Note: the PDK is modified. The flow below ran on ASAP7 with modified .lib files, in which the cells' delays, pin capacitances and power were randomly rescaled. The results are therefore not those of the original ASAP7. The other PDK files (.lef, .gds, wire RC) are unchanged.

`src/rtl/imem_loader.sv`:
```
// imem_loader: packs a framed byte stream (MAGIC, LEN_LO, LEN_HI, data) into 32-bit imem writes and holds the core in reset while loading.
// Latency: each word is written the cycle after its 4th byte arrives, and status settles one cycle after the frame ends. Build option LOADER_CHECKSUM_EN adds a trailing checksum byte.
// Backpressure: none; in_ready is always high, so a byte can be taken every cycle.
module imem_loader #(
   parameter int          FW_LENGTH = 8,
   parameter logic [31:0] BASE_ADDR = 32'h0,
   parameter logic [7:0]  MAGIC     = 8'hA5
) (
   input  logic        clk,
   input  logic        rst_n,
   input  logic        clear,
   input  logic        in_valid,
   input  logic [7:0]  in_data,
   output logic        in_ready,
   output logic        wr_en,
   output logic [31:0] wr_addr,
   output logic [31:0] wr_data,
   output logic        cpu_rst_n,
   output logic        busy,
   output logic        done,
   output logic        error
);

   typedef enum logic [2:0] {
      S_IDLE, S_LEN_LO, S_LEN_HI, S_DATA, S_CSUM, S_DONE, S_ERR
   } state_t;

   localparam logic [31:0] MAX_LEN = 32'(FW_LENGTH);
`ifdef LOADER_CHECKSUM_EN
   localparam state_t S_AFTER_DATA = S_CSUM;
`else
   localparam state_t S_AFTER_DATA = S_DONE;
`endif

   state_t      state, state_nxt;
   logic [7:0]  len_lo;
   logic [15:0] len;
   logic [15:0] word_idx;
   logic [1:0]  byte_idx;
   logic [23:0] asm_q;

   logic        wr_en_nxt, cpu_rst_n_nxt, busy_nxt, done_nxt, error_nxt;
   logic [31:0] wr_addr_nxt, wr_data_nxt;

   logic        acc, start, word_done;
   logic [15:0] len_w;

   assign in_ready  = 1'b1;
   assign acc       = in_valid & in_ready;
   assign len_w     = {in_data, len_lo};
   assign start     = acc && (in_data == MAGIC) && (state == S_IDLE || state == S_DONE);
   assign word_done = acc && (state == S_DATA) && (byte_idx == 2'd3);

`ifdef LOADER_CHECKSUM_EN
   logic [7:0] sum_q;
   logic       csum_ok;
   assign csum_ok = (sum_q + in_data) == 8'h00;

   always_ff @(posedge clk or negedge rst_n) begin
      if (!rst_n)
         sum_q <= 8'h00;
      else if (!clear && acc && state == S_LEN_HI)
         sum_q <= 8'h00;
      else if (!clear && acc && state == S_DATA)
         sum_q <= sum_q + in_data;
   end
`endif

   always_ff @(posedge clk or negedge rst_n) begin
      if (!rst_n)
         state <= S_IDLE;
      else
         state <= state_nxt;
   end

   always_comb begin
      state_nxt = state;
      if (clear) begin
         state_nxt = S_IDLE;
      end else if (acc) begin
         case (state)
            S_IDLE, S_DONE: if (in_data == MAGIC) state_nxt = S_LEN_LO;
            S_LEN_LO:       state_nxt = S_LEN_HI;
            S_LEN_HI: begin
               if ({16'h0, len_w} > MAX_LEN) state_nxt = S_ERR;
               else if (len_w == 16'h0)      state_nxt = S_AFTER_DATA;
               else                          state_nxt = S_DATA;
            end
            S_DATA: if (byte_idx == 2'd3 && word_idx == len - 16'd1) state_nxt = S_AFTER_DATA;
`ifdef LOADER_CHECKSUM_EN
            S_CSUM: state_nxt = csum_ok ? S_DONE : S_ERR;
`endif
            default: ;
         endcase
      end
   end

   // busy doubles as the "first cycle in DONE" marker, so completion status lands one cycle after entry.
   always_comb begin
      wr_en_nxt     = 1'b0;
      wr_addr_nxt   = wr_addr;
      wr_data_nxt   = wr_data;
      cpu_rst_n_nxt = cpu_rst_n;
      busy_nxt      = busy;
      done_nxt      = done;
      error_nxt     = error;
      if (clear) begin
         busy_nxt  = 1'b0;
         done_nxt  = 1'b0;
         error_nxt = 1'b0;
      end else begin
         if (start) begin
            busy_nxt      = 1'b1;
            cpu_rst_n_nxt = 1'b0;
            done_nxt      = 1'b0;
            error_nxt     = 1'b0;
         end else if (state_nxt == S_ERR && state != S_ERR) begin
            busy_nxt  = 1'b0;
            error_nxt = 1'b1;
         end else if (state == S_DONE && busy) begin
            busy_nxt      = 1'b0;
            done_nxt      = 1'b1;
            cpu_rst_n_nxt = 1'b1;
         end
         if (word_done) begin
            wr_en_nxt   = 1'b1;
            wr_addr_nxt = BASE_ADDR + {14'd0, word_idx, 2'b00};
            wr_data_nxt = {in_data, asm_q};
         end
      end
   end

   always_ff @(posedge clk or negedge rst_n) begin
      if (!rst_n) begin
         wr_en     <= 1'b0;
         wr_addr   <= BASE_ADDR;
         wr_data   <= 32'h0;
         cpu_rst_n <= 1'b1;
         busy      <= 1'b0;
         done      <= 1'b0;
         error     <= 1'b0;
      end else begin
         wr_en     <= wr_en_nxt;
         wr_addr   <= wr_addr_nxt;
         wr_data   <= wr_data_nxt;
         cpu_rst_n <= cpu_rst_n_nxt;
         busy      <= busy_nxt;
         done      <= done_nxt;
         error     <= error_nxt;
      end
   end

   always_ff @(posedge clk or negedge rst_n) begin
      if (!rst_n) begin
         len_lo   <= 8'h0;
         len      <= 16'h0;
         word_idx <= 16'h0;
         byte_idx <= 2'd0;
         asm_q    <= 24'h0;
      end else if (!clear && acc) begin
         case (state)
            S_LEN_LO: len_lo <= in_data;
            S_LEN_HI: begin
               len      <= len_w;
               word_idx <= 16'h0;
               byte_idx <= 2'd0;
            end
            S_DATA: begin
               asm_q    <= {in_data, asm_q[23:8]};
               byte_idx <= byte_idx + 2'd1;
               if (byte_idx == 2'd3) word_idx <= word_idx + 16'd1;
            end
            default: ;
         endcase
      end
   end

endmodule

```
`config.mk`:
```
export PLATFORM = asap7
export DESIGN_NAME = imem_loader
export DESIGN_NICKNAME = d
export VERILOG_FILES = /design/src/rtl/imem_loader.sv
export SDC_FILE = /design/constraint.sdc
export NUM_CORES = 1
export LEC_CHECK = 0
export BUFFER_PORTS_ARGS = -buffer_cell BUFx2_ASAP7_75t_R
export CAP_MARGIN = 20
export CORE_ASPECT_RATIO = 1.4
export CORE_MARGIN = 1.5
export CORE_UTILIZATION = 53
export CORNER = WC
export CTS_CLUSTER_DIAMETER = 20
export DETAILED_ROUTE_END_ITERATION = 12
export GPL_TIMING_DRIVEN = 1
export MAX_ROUTING_LAYER = M5
export PLACE_DENSITY = 0.9
export SLEW_MARGIN = 10
export SYNTH_ARGS = -nofsm -noshare
export SYNTH_HDL_FRONTEND = slang
export SYNTH_SLANG_ARGS = --single-unit
export TNS_END_PERCENT = 20
export WC_NLDM_LIB_FILES = /design/modified/asap7sc7p5t_AO_RVT_SS_nldm_211120.lib /design/modified/asap7sc7p5t_INVBUF_RVT_SS_nldm_220122.lib /design/modified/asap7sc7p5t_OA_RVT_SS_nldm_211120.lib /design/modified/asap7sc7p5t_SIMPLE_RVT_SS_nldm_211120.lib /design/modified/asap7sc7p5t_SEQ_RVT_SS_nldm_220123.lib
```
`constraint.sdc`:
```
# times in ps, capacitances in fF
create_clock -name clk -period 860 [get_ports clk]
set_clock_uncertainty 20 [all_clocks]
set_input_delay 172 -clock clk [delete_from_list [all_inputs] [get_ports clk]]
set_output_delay 172 -clock clk [all_outputs]
set_load 1 [all_outputs]
```
`asap7_excerpts/config.mk`:
```
# From asap7/config.mk (excerpt)
# A value set with ?= is a default, which the design's own settings replace.
export DONT_USE_CELLS          = *x1p*_ASAP7* *xp*_ASAP7*
export DONT_USE_CELLS          += SDF* ICG*
export IO_PLACER_H             ?= M4
export IO_PLACER_V             ?= M5
export PLACE_DENSITY ?= 0.60
export MIN_ROUTING_LAYER       ?= M2
export MIN_CLK_ROUTING_LAYER   ?= M4
export MAX_ROUTING_LAYER       ?= M7
```
`asap7_excerpts/tech.lef`:
```
# From asap7/lef/asap7_tech_1x_201209.lef (excerpt)
LAYER M2
  TYPE ROUTING ;
  DIRECTION HORIZONTAL ;
  WIDTH 0.018 ;
  PITCH 0.045 0.036 ;
END M2
LAYER M3
  TYPE ROUTING ;
  DIRECTION VERTICAL ;
  PITCH 0.036 ;
  WIDTH 0.018 ;
END M3
LAYER M4
  TYPE ROUTING ;
  DIRECTION HORIZONTAL ;
  PITCH 0.048 ;
  WIDTH 0.024 ;
END M4
LAYER M5
  TYPE ROUTING ;
  DIRECTION VERTICAL ;
  PITCH 0.048 ;
  WIDTH 0.024 ;
END M5
LAYER M6
  TYPE ROUTING ;
  DIRECTION HORIZONTAL ;
  PITCH 0.064 ;
  WIDTH 0.032 ;
END M6
LAYER M7
  TYPE ROUTING ;
  DIRECTION VERTICAL ;
  PITCH 0.064 ;
  WIDTH 0.032 ;
  TYPE ROUTING ;
  DIRECTION VERTICAL ;
END M7
# From asap7/lef/asap7sc7p5t_28_R_1x_220121a.lef (excerpt)
SITE asap7sc7p5t
  CLASS CORE ;
  SIZE 0.054 BY 0.270 ;
END asap7sc7p5t
```
`asap7_excerpts/setRC.tcl`:
```
# From asap7/setRC.tcl (excerpt)
# Resistance in kohm and capacitance in fF, per um of wire. Final timing uses extracted values instead.
set_layer_rc -layer M2 -resistance 4.62311E-02 -capacitance 1.84542E-01
set_layer_rc -layer M3 -resistance 3.63251E-02 -capacitance 1.53955E-01
set_layer_rc -layer M4 -resistance 2.03083E-02 -capacitance 1.89434E-01
set_layer_rc -layer M5 -resistance 1.93005E-02 -capacitance 1.71593E-01
set_layer_rc -layer M6 -resistance 1.18619E-02 -capacitance 1.76146E-01
set_layer_rc -layer M7 -resistance 1.25311E-02 -capacitance 1.47030E-01
set_wire_rc -signal -resistance 3.23151E-02 -capacitance 1.73323E-01
set_wire_rc -clock -resistance 5.13971E-02 -capacitance 1.44549E-01
```
`asap7_excerpts/modified/cells.lib`:
```
/* modified .lib: these are not the original PDK's values */
/* An excerpt, not the whole library; the values are the modified ones that the flow read. Cells:
   for some kinds of gate, the type with the most total area after synthesis of the first run. Some
   cells of the worst setup path after layout of the first run are included. Some of that path's
   arcs have their delay table, with only the index points near the path's slews and loads. The
   other tables are samples, cut to their first index points. Units and nominal conditions, the same
   in each file, are given once. Other cells, attributes and tables are omitted. */
/* /design/modified/asap7sc7p5t_AO_RVT_SS_nldm_211120.lib (modified) */
library (asap7sc7p5t_AO_RVT_SS_nldm_211120) {
  delay_model : table_lookup;
  capacitive_load_unit (1,ff);
  leakage_power_unit : "1pW";
  time_unit : "1ps";
  voltage_unit : "1V";
  nom_voltage : 0.63;
  lu_table_template (delay_template_7x7_x1) {
    variable_1 : input_net_transition;
    variable_2 : total_output_net_capacitance;
  }
  cell (AO21x1_ASAP7_75t_R) {
    area : 0.08748;
    leakage_power () {
      value : 1116.9;
    }
    pin (Y) {
      direction : output;
      function : "(A1 * A2) + (B)";
      max_capacitance : 46.08;
      timing () {
        related_pin : "A1";
        timing_sense : positive_unate;
        timing_type : combinational;
        cell_rise (delay_template_7x7_x1) {
          index_1 ("5, 10");
          index_2 ("0.72, 1.44, 2.88");
          values ( \
            "39.0033, 47.303, 62.5942", \
            "40.9993, 49.3038, 64.5928" \
          );
        }
      }
    }
    pin (A1) {
      direction : input;
      capacitance : 0.689438;
    }
    pin (A2) {
      direction : input;
      capacitance : 0.707858;
    }
    pin (B) {
      direction : input;
      capacitance : 0.709049;
    }
  }
}
/* /design/modified/asap7sc7p5t_INVBUF_RVT_SS_nldm_220122.lib (modified) */
library (asap7sc7p5t_INVBUF_RVT_SS_nldm_211120) {
  lu_table_template (delay_template_7x7_x1) {
    variable_1 : input_net_transition;
    variable_2 : total_output_net_capacitance;
  }
  cell (BUFx2_ASAP7_75t_R) {
    area : 0.0729;
    leakage_power () {
      value : 1508.72;
    }
    pin (Y) {
      direction : output;
      function : "A";
      max_capacitance : 92.16;
    }
    pin (A) {
      direction : input;
      capacitance : 0.63819;
    }
  }
  cell (BUFx3_ASAP7_75t_R) {
    area : 0.08748;
    pin (Y) {
      direction : output;
      function : "A";
      max_capacitance : 92.16;
      timing () {
        related_pin : "A";
        timing_sense : positive_unate;
        timing_type : combinational;
        cell_fall (delay_template_7x7_x1) {
          index_1 ("40, 80, 160");
          index_2 ("2.88, 5.76, 11.52");
          values ( \
            "58.9888, 67.2749, 81.8699", \
            "74.9281, 83.577, 98.498", \
            "95.6634, 105.142, 120.458" \
          );
        }
      }
    }
    pin (A) {
      direction : input;
      capacitance : 0.740511;
    }
  }
  cell (INVx1_ASAP7_75t_R) {
    area : 0.04374;
    leakage_power () {
      value : 841.518;
    }
    pin (Y) {
      direction : output;
      function : "!A";
      max_capacitance : 46.08;
      timing () {
        related_pin : "A";
        timing_sense : negative_unate;
        timing_type : combinational;
        cell_rise (delay_template_7x7_x1) {
          index_1 ("5, 10");
          index_2 ("0.72, 1.44");
          values ( \
            "11.8239, 17.4017", \
            "13.9295, 19.5459" \
          );
        }
      }
    }
    pin (A) {
      direction : input;
      capacitance : 0.607704;
    }
  }
}
/* /design/modified/asap7sc7p5t_OA_RVT_SS_nldm_211120.lib (modified) */
library (asap7sc7p5t_OA_RVT_SS_nldm_211120) {
  lu_table_template (delay_template_7x7_x1) {
    variable_1 : input_net_transition;
    variable_2 : total_output_net_capacitance;
  }
  power_lut_template (power_template_7x7_x1) {
    variable_1 : input_transition_time;
    variable_2 : total_output_net_capacitance;
  }
  cell (OA21x2_ASAP7_75t_R) {
    area : 0.10206;
    leakage_power () {
      value : 2820.12;
    }
    pin (Y) {
      direction : output;
      function : "(A1 * B) + (A2 * B)";
      max_capacitance : 92.16;
      timing () {
        related_pin : "A1";
        timing_sense : positive_unate;
        timing_type : combinational;
        cell_fall (delay_template_7x7_x1) {
          index_1 ("40, 80, 160");
          index_2 ("1.44, 2.88");
          values ( \
            "82.5729, 92.3268", \
            "96.829, 107.136", \
            "117.696, 128.236" \
          );
        }
      }
      internal_power () {
        related_pin : "B";
        when : "(!A1 * A2)";
        rise_power (power_template_7x7_x1) {
          index_1 ("5, 10");
          index_2 ("1.44, 2.88, 5.76");
          values ( \
            "0.115629, 0.120709, 0.125441", \
            "0.114012, 0.118912, 0.123726" \
          );
        }
      }
    }
    pin (A1) {
      direction : input;
      capacitance : 0.523265;
    }
    pin (A2) {
      direction : input;
      capacitance : 0.553782;
    }
    pin (B) {
      direction : input;
      capacitance : 0.54224;
    }
  }
}
/* /design/modified/asap7sc7p5t_SIMPLE_RVT_SS_nldm_211120.lib (modified) */
library (asap7sc7p5t_SIMPLE_RVT_SS_nldm_211120) {
  lu_table_template (delay_template_7x7_x1) {
    variable_1 : input_net_transition;
    variable_2 : total_output_net_capacitance;
  }
  power_lut_template (power_template_7x7_x1) {
    variable_1 : input_transition_time;
    variable_2 : total_output_net_capacitance;
  }
  cell (AND2x2_ASAP7_75t_R) {
    area : 0.08748;
    leakage_power () {
      value : 2258.46;
    }
    pin (Y) {
      direction : output;
      function : "(A * B)";
      max_capacitance : 92.16;
    }
    pin (A) {
      direction : input;
      capacitance : 0.50567;
    }
    pin (B) {
      direction : input;
      capacitance : 0.554138;
    }
  }
  cell (AND3x1_ASAP7_75t_R) {
    area : 0.08748;
    pin (Y) {
      direction : output;
      function : "(A * B * C)";
      max_capacitance : 46.08;
      timing () {
        related_pin : "C";
        timing_sense : positive_unate;
        timing_type : combinational;
        cell_rise (delay_template_7x7_x1) {
          index_1 ("20, 40, 80");
          index_2 ("0.72, 1.44");
          values ( \
            "44.2009, 51.1276", \
            "48.6559, 55.6095", \
            "55.8626, 63.0111" \
          );
        }
      }
    }
    pin (A) {
      direction : input;
      capacitance : 0.619995;
    }
    pin (B) {
      direction : input;
      capacitance : 0.57758;
    }
    pin (C) {
      direction : input;
      capacitance : 0.576688;
    }
  }
  cell (NAND2x1_ASAP7_75t_R) {
    area : 0.08748;
    leakage_power () {
      value : 764.925;
    }
    pin (Y) {
      direction : output;
      function : "(!A) + (!B)";
      max_capacitance : 46.08;
      timing () {
        related_pin : "B";
        timing_sense : negative_unate;
        timing_type : combinational;
        cell_rise (delay_template_7x7_x1) {
          index_1 ("40, 80");
          index_2 ("0.72, 1.44");
          values ( \
            "36.2756, 46.1387", \
            "48.3138, 61.7202" \
          );
        }
      }
      internal_power () {
        related_pin : "B";
        rise_power (power_template_7x7_x1) {
          index_1 ("5, 10, 20");
          index_2 ("0.72, 1.44, 2.88");
          values ( \
            "0.0898037, 0.0926127, 0.094656", \
            "0.0861155, 0.0896326, 0.0920686", \
            "0.0832515, 0.0851486, 0.0887" \
          );
        }
      }
    }
    pin (A) {
      direction : input;
      capacitance : 0.934148;
    }
    pin (B) {
      direction : input;
      capacitance : 0.933688;
    }
  }
  cell (NOR2x1_ASAP7_75t_R) {
    area : 0.08748;
    leakage_power () {
      value : 797.993;
    }
    pin (Y) {
      direction : output;
      function : "(!A * !B)";
      max_capacitance : 46.08;
      timing () {
        related_pin : "A";
        timing_sense : negative_unate;
        timing_type : combinational;
        cell_rise (delay_template_7x7_x1) {
          index_1 ("5, 10, 20");
          index_2 ("0.72, 1.44");
          values ( \
            "13.5264, 18.037", \
            "15.1095, 19.6536", \
            "17.8501, 22.4281" \
          );
        }
      }
    }
    pin (A) {
      direction : input;
      capacitance : 0.930803;
    }
    pin (B) {
      direction : input;
      capacitance : 0.946097;
    }
  }
  cell (OR3x1_ASAP7_75t_R) {
    area : 0.08748;
    leakage_power () {
      value : 757.096;
    }
    pin (Y) {
      direction : output;
      function : "(A) + (B) + (C)";
      max_capacitance : 46.08;
    }
    pin (A) {
      direction : input;
      capacitance : 0.669998;
    }
    pin (B) {
      direction : input;
      capacitance : 0.623302;
    }
    pin (C) {
      direction : input;
      capacitance : 0.623937;
    }
  }
  cell (OR4x1_ASAP7_75t_R) {
    area : 0.10206;
    pin (Y) {
      direction : output;
      function : "(A) + (B) + (C) + (D)";
      max_capacitance : 46.08;
      timing () {
        related_pin : "D";
        timing_sense : positive_unate;
        timing_type : combinational;
        cell_fall (delay_template_7x7_x1) {
          index_1 ("40, 80, 160");
          index_2 ("1.44, 2.88");
          values ( \
            "101.057, 115.784", \
            "109.179, 123.96", \
            "119.653, 135.096" \
          );
        }
      }
    }
    pin (A) {
      direction : input;
      capacitance : 0.675865;
    }
    pin (B) {
      direction : input;
      capacitance : 0.622054;
    }
    pin (C) {
      direction : input;
      capacitance : 0.617141;
    }
    pin (D) {
      direction : input;
      capacitance : 0.640434;
    }
  }
  cell (OR5x2_ASAP7_75t_R) {
    area : 0.13122;
    pin (Y) {
      direction : output;
      function : "(A) + (B) + (C) + (D) + (E)";
      max_capacitance : 92.16;
      timing () {
        related_pin : "E";
        timing_sense : positive_unate;
        timing_type : combinational;
        cell_fall (delay_template_7x7_x1) {
          index_1 ("40, 80");
          index_2 ("1.44, 2.88");
          values ( \
            "135.636, 147.54", \
            "143.101, 155.005" \
          );
        }
      }
    }
    pin (A) {
      direction : input;
      capacitance : 0.588501;
    }
    pin (B) {
      direction : input;
      capacitance : 0.527129;
    }
    pin (C) {
      direction : input;
      capacitance : 0.525114;
    }
    pin (D) {
      direction : input;
      capacitance : 0.527973;
    }
    pin (E) {
      direction : input;
      capacitance : 0.574036;
    }
  }
  cell (TIEHIx1_ASAP7_75t_R) {
    area : 0.04374;
    leakage_power () {
      value : 0.778679;
    }
    pin (H) {
      direction : output;
      function : "1";
    }
  }
  cell (XOR2x2_ASAP7_75t_R) {
    area : 0.16038;
    leakage_power () {
      value : 3456.11;
    }
    pin (Y) {
      direction : output;
      function : "(A * !B) + (!A * B)";
      max_capacitance : 92.16;
      timing () {
        related_pin : "A";
        timing_sense : positive_unate;
        timing_type : combinational;
        when : "!B";
        cell_rise (delay_template_7x7_x1) {
          index_1 ("5, 10");
          index_2 ("1.44, 2.88, 5.76");
          values ( \
            "52.4825, 62.1831, 78.8971", \
            "54.7967, 64.4765, 81.1787" \
          );
        }
      }
    }
    pin (A) {
      direction : input;
      capacitance : 0.931981;
    }
    pin (B) {
      direction : input;
      capacitance : 0.991272;
    }
  }
}
/* /design/modified/asap7sc7p5t_SEQ_RVT_SS_nldm_220123.lib (modified) */
library (asap7sc7p5t_SEQ_RVT_SS_nldm_220123) {
  lu_table_template (delay_template_7x7) {
    variable_1 : input_net_transition;
    variable_2 : total_output_net_capacitance;
  }
  power_lut_template (passive_power_template_7x1) {
    variable_1 : input_transition_time;
  }
  cell (DFFASRHQNx1_ASAP7_75t_R) {
    area : 0.37908;
    leakage_power () {
      value : 4444.87;
    }
    pin (QN) {
      direction : output;
      function : "IQN";
      max_capacitance : 46.08;
      timing () {
        related_pin : "CLK";
        timing_sense : non_unate;
        timing_type : rising_edge;
        cell_fall (delay_template_7x7) {
          index_1 ("10, 20, 40");
          index_2 ("2.88, 5.76, 11.52");
          values ( \
            "120.555, 143.966, 181.246", \
            "124.754, 148.175, 185.432", \
            "132.636, 156.041, 193.338" \
          );
        }
      }
    }
    pin (CLK) {
      direction : input;
      capacitance : 0.47738;
      internal_power () {
        when : "(!D * !RESETN * !SETN * !QN)";
        rise_power (passive_power_template_7x1) {
          index_1 ("5, 10");
          values ( \
            "0.15071, 0.149594" \
          );
        }
      }
    }
    pin (D) {
      direction : input;
      capacitance : 0.580592;
    }
    pin (RESETN) {
      direction : input;
      capacitance : 0.774428;
    }
    pin (SETN) {
      direction : input;
      capacitance : 1.12905;
    }
    ff (IQN,IQNN) {
      clear : "!SETN";
      clocked_on : "CLK";
      next_state : "!D";
      preset : "!RESETN";
    }
  }
}
```
The following results are with the modified .lib, not the original.
After elaboration in Yosys (flattened, before gate mapping)
Cells that the tools add are included.
- register bits after elaboration: 122
- input bits: 12
- output and inout port bits: 70
- word-level logic and storage cells: 79
- add/subtract/negate cells: 3
- magnitude comparators: 1
- equal/unequal tests: 12
- muxes and demuxes: 23
- bitwise gates (word level): 1
- reductions and logical operators: 26
- operators with widths (kind ; count):
    16-bit one-hot mux with 2 select lines ; 1
    3-bit 2-to-1 mux ; 6
    16-bit by 1-bit adder with 16-bit output, second input constant ; 1
    16-bit == test ; 1
    16-bit by 4-bit > comparator with 1-bit output, second input constant ; 1
    16-bit logical NOT ; 1
    16-bit 2-to-1 mux ; 1
    16-bit by 1-bit subtractor with 16-bit output, second input constant ; 1
    1-bit 2-to-1 mux ; 13
    3-bit one-hot mux with 4 select lines ; 1
    2-bit AND reduction ; 6
    8-bit == test, second input constant ; 1
    1-bit logical AND ; 8
    3-bit by 2-bit == test with 1-bit output, second input constant ; 2
    3-bit == test, second input constant ; 2
    3-bit != test, second input constant ; 2
    3-bit AND reduction ; 2
    3-bit nonzero test ; 2
    2-bit one-hot mux with 2 select lines ; 1
    2-bit nonzero test ; 2
    4-bit nonzero test ; 1
    3-bit by 1-bit == test with 1-bit output, second input constant ; 1
    3-bit logical NOT ; 1
    2-bit by 1-bit adder with 2-bit output, second input constant ; 1
    other kinds (7) ; 7

Depth between registers and ports, before layout
Gate-level depths: netlist of the first run.
- word-level depth: 12
- depth in mapped cells: 9
- mapped depth without buffers: 8

Worst setup path after synthesis of the first run
Ideal clock, no wire load.
- path kind: flip-flop to flip-flop
- start: register state[2]
- end: register word_idx[15]
- setup time: 39.1 ps
- data arrival time: 862.7 ps
- data required time: 800.9 ps
- slack: -61.8 ps
- cell stages (with the launch flop): 9
- path buffers: 1
- period minus slack after synthesis: 921.8 ps
- cells stage by stage: DFFASRHQNx1 INVx2 OR5x2 OA21x2 OR5x1 BUFx3 OR5x1 XOR2x2 AND2x4
- cells in the longest elaborated chain, start to end: 3
- elaborated cells between the ends (all ways): 6
- classes of those cells: eq/ne: 3; mux: 1; reduce/logical: 2
- RTL lines (what ; line ; source):
    start: declaration ; 35 ; state_t state, state_nxt;
    start signal: assignment ; 73 ; state <= state_nxt;
    3-bit by 2-bit == test with 1-bit output ; 161 ; case (state)
    2-bit by 1-bit != test with 1-bit output (no line) / 2-bit nonzero test (equally long branches) ; n/a ;
    3-bit AND reduction (no line) ; n/a ;
    end signal: assignment ; 171 ; if (byte_idx == 2'd3) word_idx <= word_idx + 16'd1;
    end: declaration ; 38 ; logic [15:0] word_idx;
Several ways; a longest one is shown, not always the timed one.
A chain may end at the register's enable or synchronous reset.

Worst setup path in the final report of the first run
- start: register state[1]
- end: register word_idx[11]
The elaborated chain is that of the path after synthesis.

Use of the excerpt's cells after synthesis of the first run
- instances and area (cell type ; count ; area (um^2)):
    DFFASRHQNx1 ; 122 ; 46.248
    OA21x2 ; 61 ; 6.226
    NAND2x1 ; 66 ; 5.774
    AND2x2 ; 42 ; 3.674
    INVx1 ; 71 ; 3.106
    BUFx2 ; 41 ; 2.989
    AO21x1 ; 28 ; 2.449
    XOR2x2 ; 13 ; 2.085
    AND3x1 ; 21 ; 1.837
    OR3x1 ; 20 ; 1.750
    NOR2x1 ; 18 ; 1.575
    OR4x1 ; 6 ; 0.612
    BUFx3 ; 2 ; 0.175
    OR5x2 ; 1 ; 0.131
    TIEHIx1 ; 1 ; 0.044
    types not in the excerpt (19) ; 90 ; 11.547
    all cells ; 603 ; 90.221

Worst setup path after layout of the first run, arc by arc
Loads are pin plus wire capacitance. Wire resistance can move a delay away from a plain table lookup.
- path kind: flip-flop to flip-flop
- clock arrival at the launching flip-flop: 210.0 ps
- arcs (cell type ; timing arc ; edges ; wire delay to the input (ps) ; input transition (ps) ; load (fF) ; arc delay (ps) ; arrival at the output (ps)):
    DFFASRHQNx1 ; CLK->QN ; rise->fall ; 0.0 ; 38.3 ; 3.03 ; 133.0 ; 343.1
    OR5x2 ; E->Y ; fall->fall ; 0.5 ; 70.8 ; 1.91 ; 145.2 ; 488.7
    OA21x2 ; A1->Y ; fall->fall ; 0.3 ; 51.2 ; 1.80 ; 88.9 ; 577.9
    OR5x1 ; D->Y ; fall->fall ; 0.3 ; 37.5 ; 3.28 ; 140.3 ; 718.5
    BUFx3 ; A->Y ; fall->fall ; 0.7 ; 80.4 ; 5.58 ; 83.0 ; 802.1
    OR4x1 ; D->Y ; fall->fall ; 0.3 ; 41.7 ; 1.82 ; 105.2 ; 907.7
    NAND2x1 ; B->Y ; fall->rise ; 0.1 ; 53.5 ; 0.81 ; 41.8 ; 949.6
    AND3x1 ; C->Y ; rise->rise ; 0.1 ; 49.1 ; 0.75 ; 50.5 ; 1000.2
- data arrival time: 1000.3 ps
- data required time: 1010.2 ps
- slack: 10.0 ps

The following results are with the modified .lib, not the original.
==> impl_metrics.toml, run 1 <==
[synthesis]
synth.distinct_cells = 34
ys_ff_latch = 122
async_reset_ff_share_pct = 100
synth_compound_area_share_pct = 15.4
post_synth.cell_area_avg_um2 = 0.150
syn_area_um2 = 90.2
synthAdderAreaFrac_pct = 0
synth-main-ff-cell = "DFFASRHQNx1"
synth.yosys.warnings = 1
synth-simple-area-share_pct = 21.7
syn_inst = 603
synth_comb_area_leader = "simple AND/OR/NAND/NOR gates"
yosysSeqAreaShare_pct = 51.3
synth_xor_xnor_area_share_pct = 4.44

[clock_tree]
htree_levels = 4
cts_buffer_depth = 2
cts_sinks = 122
cts_made_buffers = 17
cts_tree = "done"
clock_latency_ps = 210
clock-root-buffer = "BUFx4"
cts.clk_slew.worst_paths_ps = 38

[critical_path]
rrSetupSlack_ps = 10
worst_ep_arrival_time_ps = 1000
endpoint_kind = "flip-flop"
path_delay_family = "simple AND/OR/NAND/NOR gates"
cp-endpoint = "word_idx[11]"
path_max_fanout = 7
crit_type = "reg2reg"
worstReg2RegEnd = "word_idx[11]"
crit_path_cell_trace = "OR5x2 -> OA21x2 -> OR5x1 -> BUFx3 -> OR4x1 -> NAND2x1 -> AND3x1"
start_kind = "flip-flop"
critPathSlowestCell = "OR5x2"
cp-startpoint = "state[1]"
r2r_cells = 7
reg2reg_from = "state[1]"
slowest_delay_ps = 145
cp.depth = 7
critical_path_buf_inv_count = 1
required_ps = 1010

[final_layout]
final_area_um2 = 112
fin_util_pct = 67.3
fin_nets = 847
layout-drive-gt1-share_pct = 34.9
diodes = 0
nFillCells = 787
layout_common_cells = "123 x TIEHIx1, 122 x DFFASRHQNx1, 109 x BUFx2"
area_delta_synth_final_pct = 23.7
finalNonFillerCells = 960
layout_commonest_cell = "TIEHIx1"

[floorplanning]
core_um2 = 166
dieArea_um2 = 259
core.rowCount = 56
start_util_pct = 54.4
io_pins = 82
fp.dieH_um = 18.4
fp.dieW_um = 14.0

[timing]
holdWs_ps = 35.0
grt_setup_unrepaired = "no"
worst_slew_margin_rel_pct = 13.7
worst_slack_ps = 9.97
tns_ps = 0
setup_viol = 0
fmax_ghz = 1.18
drv_slew = 0
worst_pin_slew_ps = 276
final-hold-violation-count = 0
period_share_pct = 98.8
period_needed_ps = 850

[route]
routedWlPerCell_um = 1.85
drt_iter0_markers = 113
vias = 6165
drt-total-wl_um = 1770
post-route-drc-count = 0
ant_nets = 0
first_pass_iters = 2
viasPerCell = 6.42

[power]
power.density_nw_per_um2 = 3250
p_total_uw = 362
p_leak_nw = 1050
ir_drop_v = 0.00206

[global_routing]
grt_pass1_wl_um = 2870
grtUsagem2_pct = 17.7
track_usage_pct = 11.2
grt.busiest_layer = "M3"
grt.overflow.total = 0
m3_usage_pct = 18.5
grt_max_degree = 71
use_m4_pct = 2.22
grt_pass1_vias = 5737

[job]
maxCapViolations = 0

[place]
place.gp.congestion = 0.622
hpwl_um = 1320
place_area_um2 = 106
dpl_worst_slack_ps = -81.0
dp_cells = 923
io_buffers = 64

[worst_hold_path]
hp-class = "in2async"

[outcome]
status = "finished clean"
Yosys cell counts (2+ instances only):
cell | count | area share [%]
OR4x1 | 6 | 0.68
OR5x1 | 8 | 1.0
BUFx3 | 2 | 0.19
AO221x1 | 2 | 0.32
AND2x2 | 42 | 4.1
BUFx2 | 41 | 3.3
OAI21x1 | 7 | 0.90
AND4x1 | 5 | 0.57
NAND3x1 | 3 | 0.53
OA31x2 | 3 | 0.73
AOI21x1 | 21 | 2.7
XNOR2x2 | 12 | 2.1
AND3x1 | 21 | 2.0
OR2x2 | 7 | 0.68
OA21x2 | 61 | 6.9
NAND2x1 | 66 | 6.4
XOR2x2 | 13 | 2.3
NOR3x1 | 5 | 0.89
DFFASRHQNx1 | 122 | 51
NOR2x1 | 18 | 1.7
AND5x1 | 6 | 0.78
AO21x1 | 28 | 2.7
OR3x1 | 20 | 1.9
AOI211x1 | 3 | 0.58
INVx1 | 71 | 3.4
INVx2 | 2 | 0.13
flip-flops by register name, indices dropped and copies added, names as in the netlist:
register   flops
error          1
len           16
wr_addr       16
byte_idx       2
cpu_rst_n      1
busy           1
wr_en          1
done           1
len_lo         8
wr_data       32
state          3
word_idx      16
asm_q         24
metal layers:
metal  wire length, um  part of all wire [%]  vias up
M1                   -                     -     2284
M2                 584                    33     3437
M3                 950                    54      370
M4                 149                   8.4       74
M5                  88                   5.0        0
M6                   0                     0        0
M7                   0                     0        -
worst register-to-register path, stage delays in order (launching register included):
cell	delay [ps]
DFFASRHQNx1	133
OR5x2	146
OA21x2	89
OR5x1	141
BUFx3	84
OR4x1	106
NAND2x1	42
AND3x1	51
layout make-up:
cell class	count	area, um2	area share [%]
clock buffers	18	3.57	3.20
repair buffers	119	9.67	8.66
inverters	74	3.34	2.99
flip-flops and latches	122	46.2	41.4
clock inverters	14	2.00	1.79
tie cells	139	6.08	5.45
well taps	112	3.27	2.93
multi-input cells	362	37.4	33.5
where the power goes:
| part | internal [mW] | switching [mW] | total (mW) |
|---|---|---|---|
| registers | 0.100 | 0.0237 | 0.124 |
| logic | 0.0534 | 0.0577 | 0.112 |
| clock network | 0.0592 | 0.0667 | 0.126 |
| total | 0.213 | 0.148 | 0.362 |
worst min-delay path by stage:
stage,startpoint,to,slack [ps],cells after the start
after CTS,rst_n,len_lo[1],13,2
after global placement,wr_addr[2],wr_addr[2],94,1
final,rst_n,len_lo[1],35,3
after floorplan,wr_addr[2],wr_addr[2],90,1
after global routing,in_data[5],len_lo[5],32,2
after detailed placement,wr_addr[2],wr_addr[2],95,1
what timing repair did:
item                                   in CTS  in global routing
pin swaps                                   0                  0
endpoints found under the hold margin      68                  2
hold buffers                                1                  1
resized for setup                           0                  1
setup buffers                               1                  0
setup endpoints to repair                   2                  2
cloned                                      0                  0
logic make-up (layout without fill, tap and decap cells):
logic type / Yosys count / in the layout
AOI/OAI and AO/OA: 128 / 128
buffers and inverters: 117 / 225
other: 2 / 139
xor gates and xnor gates: 25 / 25
and+or+nand+nor: 209 / 209
DFF: 122 / 122
Power figures use the tool's default switching activity.
==> inputs of run 2 (changes only) <==
--- a/config.mk
+++ b/config.mk
@@ -5,17 +5,18 @@
 export SDC_FILE = /design/constraint.sdc
 export NUM_CORES = 1
 export LEC_CHECK = 0
+export ABC_AREA = 1
 export BUFFER_PORTS_ARGS = -buffer_cell BUFx2_ASAP7_75t_R
 export CAP_MARGIN = 20
 export CORE_ASPECT_RATIO = 1.4
 export CORE_MARGIN = 1.5
-export CORE_UTILIZATION = 53
+export CORE_UTILIZATION = 54
 export CORNER = WC
 export CTS_CLUSTER_DIAMETER = 20
 export DETAILED_ROUTE_END_ITERATION = 12
 export GPL_TIMING_DRIVEN = 1
 export MAX_ROUTING_LAYER = M5
-export PLACE_DENSITY = 0.9
+export PLACE_DENSITY = 0.91
 export SLEW_MARGIN = 10
 export SYNTH_ARGS = -nofsm -noshare
 export SYNTH_HDL_FRONTEND = slang
The following results are with the modified .lib, not the original.
==> run 2 against run 1 <==
Worst setup slack better by 74 ps. Synthesized cell count is 24% higher. Clock power is 3% lower. Core utilization is 2.6 points lower. Combinational power hardly changed. Fmax is 9.6% higher. Routed wire length is 2.5% lower. Largest power group is now sequential cells.
==> impl_metrics.toml, run 2 <==
[route]
viasPerCell = 5.82
ant_nets = 0
routedWlPerCell_um = 1.62
drt-total-wl_um = 1730
drt_iter0_markers = 132
vias = 6220
post-route-drc-count = 0
first_pass_iters = 3

[place]
hpwl_um = 1310
place.gp.congestion = 0.610
io_buffers = 64

[critical_path]
critPathSlowestCell = "DFFASRHQNx1"
required_ps = 1013
cp-startpoint = "len[3]"
crit_path_cell_trace = "NAND2x2 -> NOR3x1 -> INVx3 -> NOR3x2 -> INVx3 -> NOR2x1 -> NOR3x1 -> NOR2x1 -> NAND2x1 -> NOR3x1 -> NOR2x1 -> NOR3x1 -> INVx1 -> NOR2x1 -> NOR2x1 -> NOR2x1 -> INVx2"
start_kind = "flip-flop"
slowest_delay_ps = 153
endpoint_kind = "flip-flop"
worst_path_most_repeated_cell = "NOR2x1"
path_max_fanout = 4
r2r_cells = 17
worst_ep_arrival_time_ps = 929
crit_type = "reg2reg"
reg2reg_from = "len[3]"

[global_routing]
grt_pass1_vias = 5956
grt.overflow.total = 0
grt_pass1_wl_um = 2820
grt_max_degree = 72
track_usage_pct = 10.3

[timing]
fmax_ghz = 1.29
final-hold-violation-count = 0
drv_slew = 0
grt_setup_unrepaired = "no"
holdWs_ps = 18.6
setup_viol = 0
tns_ps = 0
worst_slew_margin_rel_pct = 23.8
period_needed_ps = 776
period_share_pct = 90.2
worst_pin_slew_ps = 244

[synthesis]
synth-main-ff-cell = "DFFASRHQNx1"
syn_inst = 750
synth.area.top_cells = "DFFASRHQNx1 47%, NOR2x1 17%, AO21x1 8.2%"
yosysTopAreaCellShare_pct = 46.9
post_synth.cell_area_avg_um2 = 0.132
syn_area_um2 = 98.6
yosys.cell_count.top_type = "NOR2x1"
synth.yosys.warnings = 1
synth.distinct_cells = 32
yosysSeqAreaShare_pct = 46.9
yosys.area.top_type = "DFFASRHQNx1"
async_reset_ff_share_pct = 100
ys_ff_latch = 122
yosys-top-cells-count = "197 x NOR2x1, 142 x INVx1, 122 x DFFASRHQNx1, 93 x AO21x1, 35 x BUFx2"

[final_layout]
regMostFlops = "wr_data"
nFillCells = 883
top_regs = "wr_data: 32 flops, asm_q: 24 flops"
layout_common_cells = "197 x NOR2x1, 144 x INVx1, 123 x TIEHIx1"
diodes = 0
largest_reg_flops = 32
layout_commonest_cell = "NOR2x1"
fin_nets = 953
layout-drive-gt1-share_pct = 18.0
area_delta_synth_final_pct = 17.2

[power]
ir_drop_v = 0.00116
p_leak_nw = 998
power.density_nw_per_um2 = 3170

[floorplanning]
core_um2 = 178
io_pins = 82
fp.dieW_um = 14.4
dieArea_um2 = 274
start_util_pct = 55.3
core.rowCount = 58
fp.dieH_um = 19.0

[clock_tree]
cts_sinks = 122
post-cts-setup-buffers = 0
clock-root-buffer = "BUFx4"
cts_made_buffers = 17
cts_tree = "done"
cts_buffer_depth = 2
clock_latency_ps = 211
htree_levels = 4
cts_resized = 0
cts.clk_slew.worst_paths_ps = 37
cts_hold_buf = 2

[job]
maxCapViolations = 0

[outcome]
status = "finished clean"

[worst_hold_path]
hp-class = "in2async"
==> run 2: report_power, final <==
part	internal (mW)	switching [mW]
combinational	0.0437	0.0701
sequential	0.102	0.0279
clock	0.0625	0.0593
total	0.208	0.157
==> run 2: cell type report <==
class / instances / area, um2 / area share (%)
Sequential cell: 122 / 46.2 / 40.0
Tie cell: 139 / 6.08 / 5.26
Inverter: 153 / 6.93 / 5.99
Clock buffer: 20 / 3.98 / 3.44
Clock inverter: 11 / 0.846 / 0.732
Multi-Input combinational cell: 429 / 42.0 / 36.3
Tap cell: 116 / 3.38 / 2.93
Timing Repair Buffer: 79 / 6.14 / 5.31
==> run 2: through the flow <==
step / instances / setup slack (ps) / total power, mW / cell area (um2) / util [%]
global placement: 1031 / 112 / 0.243 / 110 / 61.7
floorplan: 887 / 143 / 0.227 / 105 / -
global route: 1069 / 50.7 / 0.380 / 116 / 64.8
finish: 1069 / 84.4 / 0.366 / 116 / 64.8
detailed placement: 1031 / 96.9 / 0.245 / 110 / 61.7
CTS: 1064 / 83.7 / 0.368 / 115 / 64.5
==> run 2: cell families after synthesis <==
family / Yosys count / share of synthesized area, %
buf+inv: 197 / 10.5
xor+xnor: 6 / 0.976
flops: 122 / 46.9
simple gates: 306 / 30.5
other cells: 2 / 0.0887
compound gates: 117 / 11.1
==> run 2: routing by layer <==
metal | vias to the layer above | global-route usage, % | wire length [um]
M5 | 0 | 2.47 | 55
M6 | 0 | - | 0
M7 | - | - | 0
M3 | 310 | 17.4 | 931
M4 | 62 | 2.11 | 121
M1 | 2500 | - | -
M2 | 3348 | 16.3 | 620
==> run 2: path summary, 6_finish.rpt <==
kind | to | slack [ps]
setup reg to reg | busy | 84
min in group clk | wr_data[27] | 25
max in group asynchronous | wr_data[3] | 546
setup / recovery | busy | 84
hold reg to reg | len[7] | 90
hold / removal | len[4] | 19
==> run 2: critical path, delay by kind of cell (launching register included) <==
kind                   cells  cell delay (ps)
buffers and inverters      4              111
flip-flops                 1              153
AND/OR/NAND/NOR           13              451
==> inputs of run 3 (changes only) <==
--- a/config.mk
+++ b/config.mk
@@ -8,13 +8,15 @@
 export ABC_AREA = 1
 export BUFFER_PORTS_ARGS = -buffer_cell BUFx2_ASAP7_75t_R
 export CAP_MARGIN = 20
+export CELL_PAD_IN_SITES_DETAIL_PLACEMENT = 0
+export CELL_PAD_IN_SITES_GLOBAL_PLACEMENT = 1
 export CORE_ASPECT_RATIO = 1.4
 export CORE_MARGIN = 1.5
-export CORE_UTILIZATION = 54
+export CORE_UTILIZATION = 43
 export CORNER = WC
 export CTS_CLUSTER_DIAMETER = 20
 export DETAILED_ROUTE_END_ITERATION = 12
-export GPL_TIMING_DRIVEN = 1
+export GPL_TIMING_DRIVEN = 0
 export MAX_ROUTING_LAYER = M5
 export PLACE_DENSITY = 0.91
 export SLEW_MARGIN = 10
The following results are with the modified .lib, not the original.
==> run 3 against run 2 <==
Cell count grew 4.6%. Sequential power is essentially flat. Register-to-register slack lost 12 ps. Hold slack gained 7.0 ps. Die area grew 21%. Sequential cell count is the same. Largest cell class unchanged. Largest power group unchanged.
==> impl_metrics.toml, run 3 (synthesis results as in run 2) <==
[global_routing]
grt.overflow.total = 0
grt_pass1_wl_um = 2980
grt_pass1_vias = 6120
grt_max_degree = 46
track_usage_pct = 9.17

[place]
dp_cells = 1084
io_buffers = 64
place_area_um2 = 114
hpwl_um = 1420
place.gp.congestion = 0.566

[critical_path]
required_ps = 1013
r2r_cells = 17
worst_ep_arrival_time_ps = 941
endpoint_kind = "flip-flop"
path_max_fanout = 5
cp-startpoint = "len[8]"
slowest_delay_ps = 151
crit_path_cell_trace = "NAND2x2 -> NOR2x1 -> NAND2x1 -> NOR3x2 -> INVx3 -> NOR2x1 -> NOR3x1 -> NOR2x1 -> NAND2x1 -> NOR3x1 -> NOR2x1 -> NOR3x1 -> INVx1 -> NOR2x1 -> NOR2x1 -> NOR2x1 -> INVx2"
start_kind = "flip-flop"
reg2reg_from = "len[8]"
crit_type = "reg2reg"
critPathSlowestCell = "DFFASRHQNx1"
worst_path_most_repeated_cell = "NOR2x1"

[floorplanning]
core.rowCount = 65
fp.dieH_um = 20.9
core_um2 = 224
io_pins = 82
start_util_pct = 44.1
dieArea_um2 = 331
fp.dieW_um = 15.8

[clock_tree]
cts_hold_buf = 2
cts.clk_slew.worst_paths_ps = 38
cts_sinks = 122
post-cts-setup-buffers = 0
htree_levels = 4
cts_buffer_depth = 2
cts_made_buffers = 17
clock_latency_ps = 214
cts_resized = 0
clock-root-buffer = "BUFx4"
cts_tree = "done"

[final_layout]
area_delta_synth_final_pct = 21.4
layout_commonest_cell = "NOR2x1"
layout_common_cells = "197 x NOR2x1, 145 x INVx1, 123 x TIEHIx1"
nFillCells = 1265
largest_reg_flops = 32
regMostFlops = "wr_data"
top_regs = "wr_data: 32 flops, asm_q: 24 flops"
final_area_um2 = 120
layout-drive-gt1-share_pct = 20.9
fin_util_pct = 53.5
fin_nets = 987
finalNonFillerCells = 1118
diodes = 0

[timing]
final-hold-violation-count = 0
setup_viol = 0
period_share_pct = 91.5
worst_pin_slew_ps = 161
grt_setup_unrepaired = "no"
tns_ps = 0
worst_slew_margin_rel_pct = 49.7
drv_slew = 0
fmax_ghz = 1.27
period_needed_ps = 787

[route]
drt-total-wl_um = 1820
dr.max_layer_used = "M5"
post-route-drc-count = 0
drt_iter0_markers = 100
vias = 6333
wl_m4_um = 116
m2Wirelength_um = 697
routedWlPerCell_um = 1.62
routed-wl-m3_um = 932
ant_nets = 0
first_pass_iters = 4
viasPerCell = 5.66

[power]
power.density_nw_per_um2 = 3110
ir_drop_v = 0.00118
p_leak_nw = 1080
p_total_uw = 372

[outcome]
status = "finished clean"

[worst_hold_path]
hp-class = "in2async"

[job]
maxCapViolations = 0
## run 3: worst max-delay path, delay by kind of cell, from the launching register on
| kind | cells | cell delay (ps) |
|---|---|---|
| buf+inv | 3 | 63 |
| flops | 1 | 151 |
| simple gates | 14 | 510 |
## run 3: area by class of cell
| cell class | instances | area [um2] | share of cell area, % |
|---|---|---|---|
| flip-flops and latches | 122 | 46.2 | 38.6 |
| multi-input cells | 429 | 42.0 | 35.0 |
| inverters | 153 | 6.93 | 5.78 |
| repair buffers | 69 | 6.23 | 5.20 |
| tie cells | 139 | 6.08 | 5.08 |
| clock buffers | 22 | 4.33 | 3.62 |
| well taps | 130 | 3.79 | 3.17 |
| plain buffers | 44 | 3.40 | 2.84 |
| clock inverters | 10 | 0.787 | 0.657 |
## run 3: routing by layer
metal	vias to the layer above	global-route usage, %
M7	-	-
M2	3431	15.3
M3	263	14.8
M5	0	2.26
M1	2569	-
M4	70	1.97
M6	0	-
## run 3: final timing paths
kind | slack, ps | endpoint
worst min-delay path | 26 | word_idx[5]
min in group clk | 29 | wr_data[27]
max in group asynchronous | 536 | asm_q[4]
worst max-delay path | 73 | busy
worst max register to register | 73 | busy
worst min register to register | 93 | len[7]
## run 3: power breakdown
group	switching, mW	internal [mW]	leakage [nW]	total, mW
Combinational	0.0690	0.0452	647	0.115
Clock	0.0605	0.0670	85.4	0.128
Sequential	0.0279	0.102	348	0.130
## run 3: through the flow
stage	hold slack [ps]	setup WS (ps)
finish	25.6	72.7
CTS	22.4	75.1
floorplan	97.5	143
detailed placement	97.1	59.9
global route	16.7	37.8
global placement	97.1	-141
